--- src/rtl/mem_bus_arbiter_if.sv ---
// Bundles the two cache request ports and the tagged memory port around mem_bus_arbiter.
// A requester presents a command and holds it until the accept tag it sees is nonzero; that tag is the only completion.
interface mem_bus_arbiter_if #(
    parameter int XLEN = 32
);
    logic [1:0]      icache2arb_command;
    logic [XLEN-1:0] icache2arb_addr;
    logic [1:0]      dcache2arb_command;
    logic [XLEN-1:0] dcache2arb_addr;
    logic [63:0]     dcache2arb_data;
    logic [3:0]      mem2arb_response;
    logic [63:0]     mem2arb_data;
    logic [3:0]      mem2arb_tag;

    logic [1:0]      arb2mem_command;
    logic [XLEN-1:0] arb2mem_addr;
    logic [63:0]     arb2mem_data;
    logic [3:0]      arb2icache_response;
    logic [63:0]     arb2icache_data;
    logic [3:0]      arb2icache_tag;
    logic [3:0]      arb2dcache_response;
    logic [63:0]     arb2dcache_data;
    logic [3:0]      arb2dcache_tag;

    // Arbiter side: owns the shared memory port and the per-cache return paths.
    modport master (
        input  icache2arb_command, icache2arb_addr,
        input  dcache2arb_command, dcache2arb_addr, dcache2arb_data,
        input  mem2arb_response, mem2arb_data, mem2arb_tag,
        output arb2mem_command, arb2mem_addr, arb2mem_data,
        output arb2icache_response, arb2icache_data, arb2icache_tag,
        output arb2dcache_response, arb2dcache_data, arb2dcache_tag
    );

    // Environment side: caches and memory.
    modport slave (
        output icache2arb_command, icache2arb_addr,
        output dcache2arb_command, dcache2arb_addr, dcache2arb_data,
        output mem2arb_response, mem2arb_data, mem2arb_tag,
        input  arb2mem_command, arb2mem_addr, arb2mem_data,
        input  arb2icache_response, arb2icache_data, arb2icache_tag,
        input  arb2dcache_response, arb2dcache_data, arb2dcache_tag
    );
endinterface

--- src/rtl/mem_bus_arbiter.sv ---
// Shares one tagged memory port between icache (loads) and dcache (loads/stores), with
// starvation protection for icache and a per-tag owner table that routes returned data.
module mem_bus_arbiter #(
    parameter int STARVE_LIMIT = 4,
    parameter int NUM_TAGS     = 16
) (
    input  logic                     clock,
    input  logic                     reset,
    mem_bus_arbiter_if.master        bus,
    output logic [4:0]               outstanding_count,
    output logic                     tag_error,
    output logic [2:0]               starve_cnt
);
    localparam logic [1:0] BUS_NONE   = 2'd0;
    localparam logic [1:0] BUS_LOAD   = 2'd1;
    localparam logic [1:0] BUS_STORE  = 2'd2;
    localparam logic [2:0] STARVE_MAX = 3'(STARVE_LIMIT);

    logic                icache_req;
    logic                dcache_req;
    logic                grant_icache;
    logic                grant_dcache;
    logic                ret_present;
    logic                ret_hit;
    logic                ret_owner;
    logic                alloc_en;
    logic                alloc_owner;

    logic [NUM_TAGS-1:0] valid_q;
    logic [NUM_TAGS-1:0] valid_d;
    logic [NUM_TAGS-1:0] owner_q;
    logic [NUM_TAGS-1:0] owner_d;
    logic [2:0]          starve_d;
    logic                tag_error_d;
    logic [4:0]          count_d;

    // Request decode and grant; icache STORE is not a legal request and reads as idle.
    always_comb begin
        icache_req   = 1'b0;
        dcache_req   = 1'b0;
        grant_icache = 1'b0;
        grant_dcache = 1'b0;
        if (!reset) begin
            icache_req   = (bus.icache2arb_command == BUS_LOAD);
            dcache_req   = (bus.dcache2arb_command == BUS_LOAD) ||
                           (bus.dcache2arb_command == BUS_STORE);
            grant_icache = icache_req && (!dcache_req || (starve_cnt == STARVE_MAX));
            grant_dcache = dcache_req && !grant_icache;
        end
    end

    always_comb begin
        bus.arb2mem_command     = BUS_NONE;
        bus.arb2mem_addr        = '0;
        bus.arb2mem_data        = '0;
        bus.arb2icache_response = '0;
        bus.arb2dcache_response = '0;
        if (grant_icache) begin
            bus.arb2mem_command     = BUS_LOAD;
            bus.arb2mem_addr        = bus.icache2arb_addr;
            bus.arb2icache_response = bus.mem2arb_response;
        end else if (grant_dcache) begin
            bus.arb2mem_command     = bus.dcache2arb_command;
            bus.arb2mem_addr        = bus.dcache2arb_addr;
            bus.arb2mem_data        = bus.dcache2arb_data;
            bus.arb2dcache_response = bus.mem2arb_response;
        end
    end

    // Return lookup uses the owner as it stands before this cycle's allocation.
    always_comb begin
        ret_present = !reset && (bus.mem2arb_tag != 4'd0);
        ret_hit     = ret_present && valid_q[bus.mem2arb_tag];
        ret_owner   = owner_q[bus.mem2arb_tag];
        alloc_en    = (grant_icache ||
                       (grant_dcache && (bus.dcache2arb_command == BUS_LOAD))) &&
                      (bus.mem2arb_response != 4'd0);
        alloc_owner = grant_dcache;
    end

    always_comb begin
        bus.arb2icache_tag  = '0;
        bus.arb2icache_data = '0;
        bus.arb2dcache_tag  = '0;
        bus.arb2dcache_data = '0;
        if (ret_hit && !ret_owner) begin
            bus.arb2icache_tag  = bus.mem2arb_tag;
            bus.arb2icache_data = bus.mem2arb_data;
        end
        if (ret_hit && ret_owner) begin
            bus.arb2dcache_tag  = bus.mem2arb_tag;
            bus.arb2dcache_data = bus.mem2arb_data;
        end
    end

    // Retire first, then allocate, so a same-tag reuse ends valid under the new owner.
    always_comb begin
        valid_d     = valid_q;
        owner_d     = owner_q;
        starve_d    = 3'd0;
        tag_error_d = tag_error || (ret_present && !ret_hit);
        if (ret_hit) begin
            valid_d[bus.mem2arb_tag] = 1'b0;
        end
        if (alloc_en) begin
            valid_d[bus.mem2arb_response] = 1'b1;
            owner_d[bus.mem2arb_response] = alloc_owner;
        end
        if (icache_req && !grant_icache) begin
            starve_d = (starve_cnt >= STARVE_MAX) ? STARVE_MAX : starve_cnt + 3'd1;
        end
        count_d = 5'($countones(valid_d));
    end

    always_ff @(posedge clock) begin
        if (reset) begin
            valid_q           <= '0;
            owner_q           <= '0;
            starve_cnt        <= 3'd0;
            tag_error         <= 1'b0;
            outstanding_count <= 5'd0;
        end else begin
            valid_q           <= valid_d;
            owner_q           <= owner_d;
            starve_cnt        <= starve_d;
            tag_error         <= tag_error_d;
            outstanding_count <= count_d;
        end
    end
endmodule

--- src/flat_wrapper.sv ---
// flat-port wrapper written by rule: the top's interface ports become plain ports
module mem_bus_arbiter_flat 
#(
    parameter int STARVE_LIMIT = 4,
    parameter int NUM_TAGS     = 16
)
  (clock, reset, outstanding_count, tag_error, starve_cnt, bus_icache2arb_command, bus_icache2arb_addr, bus_dcache2arb_command, bus_dcache2arb_addr, bus_dcache2arb_data, bus_mem2arb_response, bus_mem2arb_data, bus_mem2arb_tag, bus_arb2mem_command, bus_arb2mem_addr, bus_arb2mem_data, bus_arb2icache_response, bus_arb2icache_data, bus_arb2icache_tag, bus_arb2dcache_response, bus_arb2dcache_data, bus_arb2dcache_tag);
  mem_bus_arbiter_if #(.XLEN((32))) bus_i ();
  input  logic clock;
  input  logic reset;
  output logic [4:0] outstanding_count;
  output logic tag_error;
  output logic [2:0] starve_cnt;
  input wire logic [$bits(bus_i.icache2arb_command)-1:0] bus_icache2arb_command;
  input wire logic [$bits(bus_i.icache2arb_addr)-1:0] bus_icache2arb_addr;
  input wire logic [$bits(bus_i.dcache2arb_command)-1:0] bus_dcache2arb_command;
  input wire logic [$bits(bus_i.dcache2arb_addr)-1:0] bus_dcache2arb_addr;
  input wire logic [$bits(bus_i.dcache2arb_data)-1:0] bus_dcache2arb_data;
  input wire logic [$bits(bus_i.mem2arb_response)-1:0] bus_mem2arb_response;
  input wire logic [$bits(bus_i.mem2arb_data)-1:0] bus_mem2arb_data;
  input wire logic [$bits(bus_i.mem2arb_tag)-1:0] bus_mem2arb_tag;
  output wire logic [$bits(bus_i.arb2mem_command)-1:0] bus_arb2mem_command;
  output wire logic [$bits(bus_i.arb2mem_addr)-1:0] bus_arb2mem_addr;
  output wire logic [$bits(bus_i.arb2mem_data)-1:0] bus_arb2mem_data;
  output wire logic [$bits(bus_i.arb2icache_response)-1:0] bus_arb2icache_response;
  output wire logic [$bits(bus_i.arb2icache_data)-1:0] bus_arb2icache_data;
  output wire logic [$bits(bus_i.arb2icache_tag)-1:0] bus_arb2icache_tag;
  output wire logic [$bits(bus_i.arb2dcache_response)-1:0] bus_arb2dcache_response;
  output wire logic [$bits(bus_i.arb2dcache_data)-1:0] bus_arb2dcache_data;
  output wire logic [$bits(bus_i.arb2dcache_tag)-1:0] bus_arb2dcache_tag;
  assign bus_i.icache2arb_command = bus_icache2arb_command;
  assign bus_i.icache2arb_addr = bus_icache2arb_addr;
  assign bus_i.dcache2arb_command = bus_dcache2arb_command;
  assign bus_i.dcache2arb_addr = bus_dcache2arb_addr;
  assign bus_i.dcache2arb_data = bus_dcache2arb_data;
  assign bus_i.mem2arb_response = bus_mem2arb_response;
  assign bus_i.mem2arb_data = bus_mem2arb_data;
  assign bus_i.mem2arb_tag = bus_mem2arb_tag;
  assign bus_arb2mem_command = bus_i.arb2mem_command;
  assign bus_arb2mem_addr = bus_i.arb2mem_addr;
  assign bus_arb2mem_data = bus_i.arb2mem_data;
  assign bus_arb2icache_response = bus_i.arb2icache_response;
  assign bus_arb2icache_data = bus_i.arb2icache_data;
  assign bus_arb2icache_tag = bus_i.arb2icache_tag;
  assign bus_arb2dcache_response = bus_i.arb2dcache_response;
  assign bus_arb2dcache_data = bus_i.arb2dcache_data;
  assign bus_arb2dcache_tag = bus_i.arb2dcache_tag;
  mem_bus_arbiter #(.STARVE_LIMIT(STARVE_LIMIT), .NUM_TAGS(NUM_TAGS)) u_core (.clock(clock), .reset(reset), .bus(bus_i), .outstanding_count(outstanding_count), .tag_error(tag_error), .starve_cnt(starve_cnt));
endmodule
--- config.mk ---
export PLATFORM = ihp-sg13g2
export DESIGN_NAME = mem_bus_arbiter_flat
export DESIGN_NICKNAME = d
export VERILOG_FILES = /design/src/rtl/mem_bus_arbiter_if.sv /design/src/rtl/mem_bus_arbiter.sv /design/src/flat_wrapper.sv
export SDC_FILE = /design/constraint.sdc
export NUM_CORES = 1
export LEC_CHECK = 0
export BUFFER_PORTS_ARGS = -buffer_cell sg13g2_buf_2
export CORE_MARGIN = 20
export CORE_UTILIZATION = 42
export DETAILED_ROUTE_END_ITERATION = 7
export GPL_TIMING_DRIVEN = 0
export PLACE_DENSITY_LB_ADDON = 0.2
export SETUP_SLACK_MARGIN = 0.1
export SLEW_MARGIN = 20
export SYNTH_ARGS = -nofsm -noshare
export SYNTH_HDL_FRONTEND = slang
export SYNTH_SLANG_ARGS = --single-unit
--- constraint.sdc ---
create_clock -name clock -period 3.4 [get_ports clock]
set_clock_uncertainty 0.15 [all_clocks]
set_input_delay 0.68 -clock clock [delete_from_list [all_inputs] [get_ports clock]]
set_output_delay 0.68 -clock clock [all_outputs]
set_load 0.05 [all_outputs]
==> run summary, run 1 <==
Metal3 Usage GRT - 25.6%
Hold WS - 0.164 ns
crit path DAT - 4.06 ns
synth-to-layout area growth - 102%
gr ovfl total - 0
crit path max fanout - 5
routing usage on Metal4 - 2.76%
vias - 8635
status - complete, but fails checks
drt pass-1 iters - 5
layout cell share with drive strength beyond 1 - 45.3%
pwr/cell area - 95.1 nW/um^2
Cell Area, Placed - 13000 um^2
RePlAce Congestion - 0.808
final worst-path cycle share - 122%
CTS root buffer - buf_8
Synth cell types - 45
#FFs+latches synth - 39
Max Freq - 241 MHz
Peak supply drop - 1.35 mV
drt via density - 6.71
antenna viol nets, final - 0
Initial Util - 43.4%
Yosys Warn Count - 1
Tot GR Track Use - 16.8%
core area - 19100 um^2
Row Count - 36
Reg clk slew, reported paths - 0.03 ns
final hold viol count - 0
Well-Tap Cells - 0
CP startpoint kind - input port
Final setup viols - 109
Pleak - 412 nW
CP Capture Type - flip-flop
cell total after placement - 1235
largest cells by area after synthesis - and2_1 (24%), dfrbpq_1 (23%), a22oi_1 (5.1%), buf_1 (3.9%), a21oi_1 (3.6%)
I/O Pins - 457
post-route insts no fill - 1287
CTS tree - done
worst min path class - flip-flop to flip-flop
Max Root-Sink Buffers - 2
R2R setup slack - -0.26 ns
CTS Hold Buffers Added - 0
fill count - 491
delay of the slowest critical-path stage - 0.27 ns
largest net degree at the start of global routing - 9
number of buffers created by CTS - 9
RSZ-0062 raised after global routing - true
Syn Area/Cell - 11.8 um^2
Iter 0 DRT Violations - 954
Mapped Cells - 700
post-synth top area cell - and2_1
post-synth top area share - 24.3%
die width - 180 um
sequential element share of the synthesized area - 23.1%
first-pass GRT wire length - 59.1 mm
initial antenna violation count - 0
cell repeated most along the worst path - buf_1
die height - 180 um
Nets - 1494
minimum clock period - 4.16 ns
design area - 16800 um^2
vias in the first global route - 6815
diodes inserted - 0
WP data required - 3.30 ns
drt drc - 0
dpl hpwl - 35.6 mm
Synth Cell Area - 8280 um^2
die area - 32600 um^2
Final Slew Violations - 0
main flop type after synthesis - dfrbpq_1
final worst slack - -0.756 ns
total power - 1.60 mW
GR peak layer - Metal2
GR Layer Usage Metal2 - 40.4%
Buffers on Ports - 450
failing checks - setup timing
critical path class - input port to flip-flop
Slew @ Worst Pin - 0.461 ns
relative slew slack - 81.6%
CTS H-Tree Depth - 3
max-fanout violation count - 0
later-pin clock latency in the skew report - 0.18 ns
Slowest cell on crit path - a221oi_1
Avg WL per Cell - 42.8 um
Sink Count - 39
MaxCap Viol Count - 0
WL final - 55.1 mm
layer usage:
layer   vias to the layer above  wire [um]
Metal1                     3472          -
Metal4                       84       7890
Metal5                        -        885
Metal3                      905      22900
Metal2                     4174      23500
cells by family (layout without fill, tap and decap cells):
group                  count (synthesis)  in the layout  synth area share (%)
XOR/XNOR                              21             21                  3.68
AO/OA/AOI/OAI                        110            110                  13.8
other                                  2             40                 0.175
AND/OR/NAND/NOR                      403            403                  44.1
flip-flops                            39             39                  23.1
multiplexers                          17             17                  4.95
buffers and inverters                108            657                  10.3
metrics by stage:
stage          utilization, %  setup TNS, ns  worst slack (ns)
2_1_floorplan               -              0             0.306
3_3_place_gp             66.3          -4.57            -0.102
3_5_place_dp             68.1         -61.16            -0.664
4_1_cts                  76.0              0           0.00357
5_1_grt                  88.0         -16.00            -0.866
6_report                 88.0          -8.95            -0.756
cells in the final DEF (no fill, tap or decap), drive strengths merged, types with 14 or more instances in the layout:
master	n
buf	610
and2	222
inv	47
a22oi	39
dfrbpq	39
tiehi	39
nand2	39
nor2	38
a21oi	35
nand3	30
o21ai	24
nand2b	17
nor3	15
xnor2	14
flip-flops by register name (all words and copies together), names as in the netlist:
signal                    count
u_core.owner_q               15
u_core.valid_q               15
u_core.outstanding_count      5
u_core.starve_cnt             3
u_core.tag_error              1
worst paths after layout:
kind	cells after the start	to	from
max	31	u_core.outstanding_count[1]$_SDFF_PP0_	bus_mem2arb_tag[1]
min	2	u_core.owner_q[12]$_SDFFE_PP0P_	u_core.owner_q[12]$_SDFFE_PP0P_
max reg2reg	28	u_core.outstanding_count[1]$_SDFF_PP0_	u_core.valid_q[6]$_SDFF_PP0_
min reg2reg	2	u_core.owner_q[12]$_SDFFE_PP0P_	u_core.owner_q[12]$_SDFFE_PP0P_
cells in the mapped netlist, types with 2 or more instances:
cell,n
a21o_1,2
mux4_1,5
a22oi_1,39
nand3_1,30
nand2_1,37
nor2b_1,8
or4_1,2
xnor2_1,14
nor2_2,2
or2_1,6
nor4_2,2
buf_16,2
inv_1,45
nand2b_1,16
a221oi_1,9
and2_1,222
a21oi_2,2
dfrbpq_1,39
buf_1,44
buf_2,10
or3_1,2
xor2_1,7
nand4_1,8
nor3_1,13
mux2_1,11
a21oi_1,33
and3_1,4
nor3_2,2
buf_4,5
nor2_1,36
nor4_1,5
nand2_2,2
o21ai_1,24
power breakdown:
part / total [mW] / switching (mW) / internal (mW)
clock network: 0.332 / 0.136 / 0.195
logic: 0.633 / 0.368 / 0.264
registers: 0.631 / 0.00273 / 0.628
total: 1.60 / 0.508 / 1.09
cell type report:
| type | count | area, um^2 | share of cell area [%] |
|---|---|---|---|
| Sequential cell | 39 | 1910 | 11.4 |
| Timing Repair Buffer | 539 | 7340 | 43.7 |
| Multi-Input combinational cell | 551 | 5610 | 33.4 |
| Clock inverter | 1 | 5.44 | 0.0324 |
| Tie cell | 40 | 290 | 1.73 |
| Clock buffer | 9 | 212 | 1.27 |
| Buffer | 62 | 1160 | 6.89 |
| Inverter | 46 | 254 | 1.51 |
worst max-delay path: cells and delay by family:
family / cells / cell delay (ns)
AO/OA/AOI/OAI: 5 / 0.72
multiplexers: 1 / 0.24
AND/OR/NAND/NOR: 7 / 0.85
buffers and inverters: 18 / 1.55
repair_timing:
item	CTS	global route
setup buffers	28	14
pin swaps	15	95
resized for setup	160	261
endpoints found under the setup margin	136	160
(Power assumes the default switching activity.)
==> run 2, diff against run 1 <==
- clock period: 3.4 -> 3.95 ns (I/O delays scaled with it)
==> run summary, run 2 (synthesized netlist as in run 1, its figures left out) <==
Pleak - 418 nW (+1.5%)
relative slew slack - 84.2% (+2.6 points)
number of buffers created by CTS - 9 (unchanged)
Slowest cell on crit path - a221oi_1
dpl hpwl - 35.6 mm (unchanged)
final worst-path cycle share - 104%
MaxCap Viol Count - 0 (unchanged)
Final setup viols - 1 (-99%)
failing checks - setup timing
CTS tree - done
commonest non-fill, non-tap cell in the layout - buf_2
Cell Area, Placed - 13000 um^2 (unchanged)
antenna viol nets, final - 0 (unchanged)
drt via density - 5.64 (-16%)
vias - 7395 (-14%)
initial antenna violation count - 0 (unchanged)
Hold WS - 0.151 ns (-0.0127 ns)
diodes inserted - 0 (unchanged)
drt pass-1 iters - 5 (unchanged)
commonest cells after routing, fill and taps aside - buf_2 (453), and2_1 (222), buf_1 (140)
Sink Count - 39 (unchanged)
cell repeated most along the worst path - buf_1
Peak supply drop - 1.80 mV (+33%)
R2R depth - 37 (+32%)
die height - 180 um (unchanged)
final worst slack - -0.138 ns (+0.618 ns)
final hold viol count - 0 (unchanged)
Initial Util - 43.4% (unchanged)
I/O Pins - 457 (unchanged)
critical path class - input port to flip-flop
drt drc - 0 (unchanged)
gr ovfl total - 0 (unchanged)
Well-Tap Cells - 0 (unchanged)
minimum clock period - 4.09 ns
Reg clk slew, reported paths - 0.03 ns (about the same)
CTS Hold Buffers Added - 0 (unchanged)
CP startpoint kind - input port
max-fanout violation count - 0 (unchanged)
Max Freq - 245 MHz
CP Capture Type - flip-flop
layout cell share with drive strength beyond 1 - 39.9% (-5.4 points)
RSZ-0062 raised after global routing - true
WP data required - 3.85 ns (+0.55 ns)
delay of the slowest critical-path stage - 0.17 ns (-0.10 ns)
Row Count - 36 (unchanged)
core area - 19100 um^2 (unchanged)
Nets - 1519 (+1.7%)
later-pin clock latency in the skew report - 0.18 ns (about the same)
crit path DAT - 3.99 ns (-0.07 ns)
worst min path class - flip-flop to flip-flop
Final Slew Violations - 0 (unchanged)
synth-to-layout area growth - 69.8%
CTS root buffer - buf_8
design area - 14100 um^2 (-16%)
Slew @ Worst Pin - 0.396 ns (-0.0653 ns)
Iter 0 DRT Violations - 585 (-39%)
RePlAce Congestion - 0.808 (unchanged)
WL final - 41.8 mm (-24%)
CTS H-Tree Depth - 3 (unchanged)
first-pass GRT wire length - 55.6 mm (-5.8%)
die area - 32600 um^2 (unchanged)
Buffers on Ports - 450 (unchanged)
vias in the first global route - 6637 (-2.6%)
Max Root-Sink Buffers - 2 (unchanged)
largest net degree at the start of global routing - 9 (unchanged)
Avg WL per Cell - 31.8 um (-26%)
fill count - 968 (+97%)
Largest regs - u_core.owner_q (15), u_core.valid_q (15), u_core.outstanding_count (5)
status - complete, but fails checks
die width - 180 um (unchanged)
hold depth - 2 (unchanged)
pwr/cell area - 91.0 nW/um^2 (-4.3%)
crit path max fanout - 7 (+2)
Tot GR Track Use - 15.8% (-1.1 points)
[run 2: critical path: cells and delay by family]
kind                   cells  cell delay (ns)
AO/OA/AOI/OAI              2             0.23
buffers and inverters     35             2.53
AND/OR/NAND/NOR            3             0.34
multiplexers               1             0.12
[run 2: timing repair]
action                     in CTS  in global routing
gates resized for setup        32                 32
setup endpoints to repair     119                100
setup buffers                  19                 48
pin swaps                       1                 17
[run 2: layer usage]
layer / wire length (um) / GRT usage [%] / up-vias / share of wire (%)
Metal1: - / - / 3515 / -
Metal2: 19300 / 37.0 / 3480 / 46
Metal3: 18500 / 25.2 / 368 / 44
Metal4: 3540 / 2.06 / 32 / 8.5
Metal5: 419 / 0.415 / - / 1.0
[run 2: stage by stage]
stage	worst slack (ns)	total power, mW	util [%]	instances	setup TNS, ns
floorplan	0.636	0.795	-	738	0
global placement	0.228	0.952	66.3	1188	0
detailed placement	-0.334	0.968	68.1	1235	-19.46
CTS	0.0746	1.25	70.6	1264	0
global route	-0.319	1.32	73.8	1312	-0.483
finish	-0.138	1.28	73.8	1312	-0.138
[run 2: layout make-up]
class	count	area [um^2]	area share (%)
sequential	39	1910	13.6
clock buffer	9	212	1.51
inverter	46	252	1.79
tie	40	290	2.06
buffer	62	668	4.75
clock inverter	1	5.44	0.0387
multi-input combinational	551	5560	39.5
timing repair buffer	564	5170	36.8
[run 2: path summary, 6_finish.rpt]
path                                                    from                          end  slack (ns)
worst min register to register   u_core.tag_error$_SDFF_PP0_  u_core.tag_error$_SDFF_PP0_        0.15
worst max-delay path                      bus_mem2arb_tag[1]  u_core.tag_error$_SDFF_PP0_       -0.14
worst max register to register  u_core.valid_q[6]$_SDFF_PP0_  u_core.tag_error$_SDFF_PP0_        0.52
worst min-delay path             u_core.tag_error$_SDFF_PP0_  u_core.tag_error$_SDFF_PP0_        0.15
[run 2: report_power, final]
group,switching (mW),total [mW],internal [mW]
combinational,0.280,0.459,0.178
sequential,0.00170,0.542,0.541
clock,0.110,0.279,0.168
total,0.393,1.28,0.887
==> run 3, diff against run 2 <==
- CELL_PAD_IN_SITES_DETAIL_PLACEMENT: unset -> 1
- CELL_PAD_IN_SITES_GLOBAL_PLACEMENT: unset -> 1
- CORE_UTILIZATION: 42 -> 28
==> run summary, run 3 (synthesized netlist as in run 1, its figures left out) <==
status - finished, final reports clean
gr ovfl total - 0 (unchanged)
layout cell share with drive strength beyond 1 - 42.2% (+2.3 points)
pwr/cell area - 91.9 nW/um^2 (+1.1%)
routed wl Metal3 - 20.4 mm (+10%)
crit path max fanout - 5 (-2)
later-pin clock latency in the skew report - 0.17 ns (about the same)
R2R depth - 29 (-22%)
initial antenna violation count - 0 (unchanged)
crit path DAT - 3.74 ns (-0.25 ns)
Initial Util - 29.0% (-14 points)
Worst Setup EP - u_core.outstanding_count[1]$_SDFF_PP0_
Cell Area, Placed - 13000 um^2 (unchanged)
CP Capture Type - flip-flop
Row Count - 44 (+22%)
RSZ-0062 raised after global routing - true
die height - 212 um (+17%)
Max Root-Sink Buffers - 2 (unchanged)
R2R Path End - u_core.outstanding_count[1]$_SDFF_PP0_
Reg-to-Reg Start - u_core.valid_q[6]$_SDFF_PP0_
Sink Count - 39 (unchanged)
I/O Pins - 457 (unchanged)
commonest cells after routing, fill and taps aside - buf_2 (452), and2_1 (222), buf_1 (86)
post-route insts no fill - 1275 (-2.8%)
drt pass-1 iters - 4 (-1)
Peak supply drop - 2.40 mV (+34%)
antenna viol nets, final - 0 (unchanged)
CTS H-Tree Depth - 3 (unchanged)
CTS root buffer - buf_8
drt via density - 5.49 (-2.6%)
Avg WL per Cell - 35.1 um (+10%)
final hold viol count - 0 (unchanged)
MaxCap Viol Count - 0 (unchanged)
CP Launch Point - bus_mem2arb_tag[1]
CP startpoint kind - input port
design area - 13900 um^2 (-1.0%)
Reg clk slew, reported paths - 0.03 ns (about the same)
RePlAce Congestion - 0.740 (-8.5%)
worst min path class - flip-flop to flip-flop
minimum clock period - 3.84 ns (-0.246 ns)
critical path class - input port to flip-flop
synth-to-layout area growth - 68.1%
max-fanout violation count - 0 (unchanged)
cell total after placement - 1235 (unchanged)
Final setup viols - 0 (-1)
CTS tree - done
first-pass GRT wire length - 60.9 mm (+9.4%)
Tot GR Track Use - 12.6% (-3.2 points)
drt drc - 0 (unchanged)
Nets - 1482 (-2.4%)
Buffers on Ports - 450 (unchanged)
Largest regs - u_core.owner_q (15), u_core.valid_q (15), u_core.outstanding_count (5)
Slowest cell on crit path - mux4_1
diodes inserted - 0 (unchanged)
vias - 7002 (-5.3%)
WP data required - 3.85 ns (about the same)
die width - 212 um (+17%)
largest net degree at the start of global routing - 9 (unchanged)
fin util - 48.7% (-25 points)
number of cells on the critical path - 32 (-22%)
Final Slew Violations - 0 (unchanged)
number of buffers created by CTS - 9 (unchanged)
die area - 44900 um^2 (+38%)
core area - 28600 um^2 (+50%)
top layer reached by signal wires - Metal5
Iter 0 DRT Violations - 367 (-37%)
final worst-path cycle share - 97.3% (-6.2 points)
Pleak - 870 nW (+110%)
Hold WS - 0.148 ns (-0.00245 ns)
Top delay family on crit path - buffers and inverters
vias in the first global route - 6983 (+5.2%)
commonest non-fill, non-tap cell in the layout - buf_2
Max Freq - 260 MHz (+6.4%)
cell repeated most along the worst path - buf_2
wl on Metal2 - 22.1 mm (+14%)
Metal4 routed WL - 2.03 mm (-43%)
Slew @ Worst Pin - 0.426 ns (+0.0301 ns)
dpl hpwl - 38.7 mm (+8.8%)
WL final - 44.7 mm (+7.0%)
min-delay src - u_core.owner_q[4]$_SDFFE_PP0P_
delay of the slowest critical-path stage - 0.28 ns (+0.11 ns)
R2R setup slack - 0.78 ns (+0.26 ns)
Well-Tap Cells - 0 (unchanged)
relative slew slack - 83.0% (-1.2 points)
Buf/Inv on CP - 19 (-46%)
## run 3: layout make-up
class                   instances  area [um^2]
flip-flops and latches         39         1910
inverters                      46          252
tie cells                      40          290
plain buffers                  62          675
clock buffers                   9          212
clock inverters                 1         5.44
multi-input cells             551         5550
fillers                      2280        14700
repair buffers                527         5030
## run 3: repair_timing
| item | 4_1_cts | 5_1_grt |
|---|---|---|
| setup buffers | 18 | 12 |
| resized for setup | 57 | 37 |
| hold buffers | 0 | 0 |
| endpoints found under the setup margin | 133 | 107 |
| pin swaps | 2 | 14 |
## run 3: worst reg2reg max path: cells and delay by family, from the launching register on
family	cells	stage delay, ns
multiplexers	1	0.14
AO/OA/AOI/OAI	4	0.44
flip-flops	1	0.17
AND/OR/NAND/NOR	8	0.92
buffers and inverters	16	1.20
## run 3: per-layer routing
metal   global-route usage (%)  vias to the layer above
Metal2                    30.3                     3361
Metal5                   0.232                        -
Metal4                    1.18                        8
Metal3                    19.9                      187
Metal1                       -                     3446
## run 3: metrics by stage
step | power, mW | setup slack (ns) | setup TNS (ns)
after floorplan | 0.795 | 0.636 | 0
after global placement | 0.958 | 0.133 | 0
after detailed placement | 0.975 | -0.485 | -32.92
after CTS | 1.27 | 0.0859 | 0
after global routing | 1.33 | -0.0328 | -0.0442
final | 1.28 | 0.107 | 0
## run 3: worst min-delay path by stage
stage                     cells past startpoint  slack (ns)                         endpoint
final                                         2        0.15   u_core.owner_q[4]$_SDFFE_PP0P_
after global routing                          2        0.17  u_core.owner_q[11]$_SDFFE_PP0P_
after CTS                                     2        0.15   u_core.owner_q[4]$_SDFFE_PP0P_
after detailed placement                      2        0.14      u_core.tag_error$_SDFF_PP0_
after global placement                        2        0.14      u_core.tag_error$_SDFF_PP0_
after floorplan                               2        0.13  u_core.owner_q[13]$_SDFFE_PP0P_
## run 3: report_power, final
part / internal (mW) / switching [mW]
combinational: 0.177 / 0.280
clock: 0.168 / 0.112
sequential: 0.541 / 0.00171
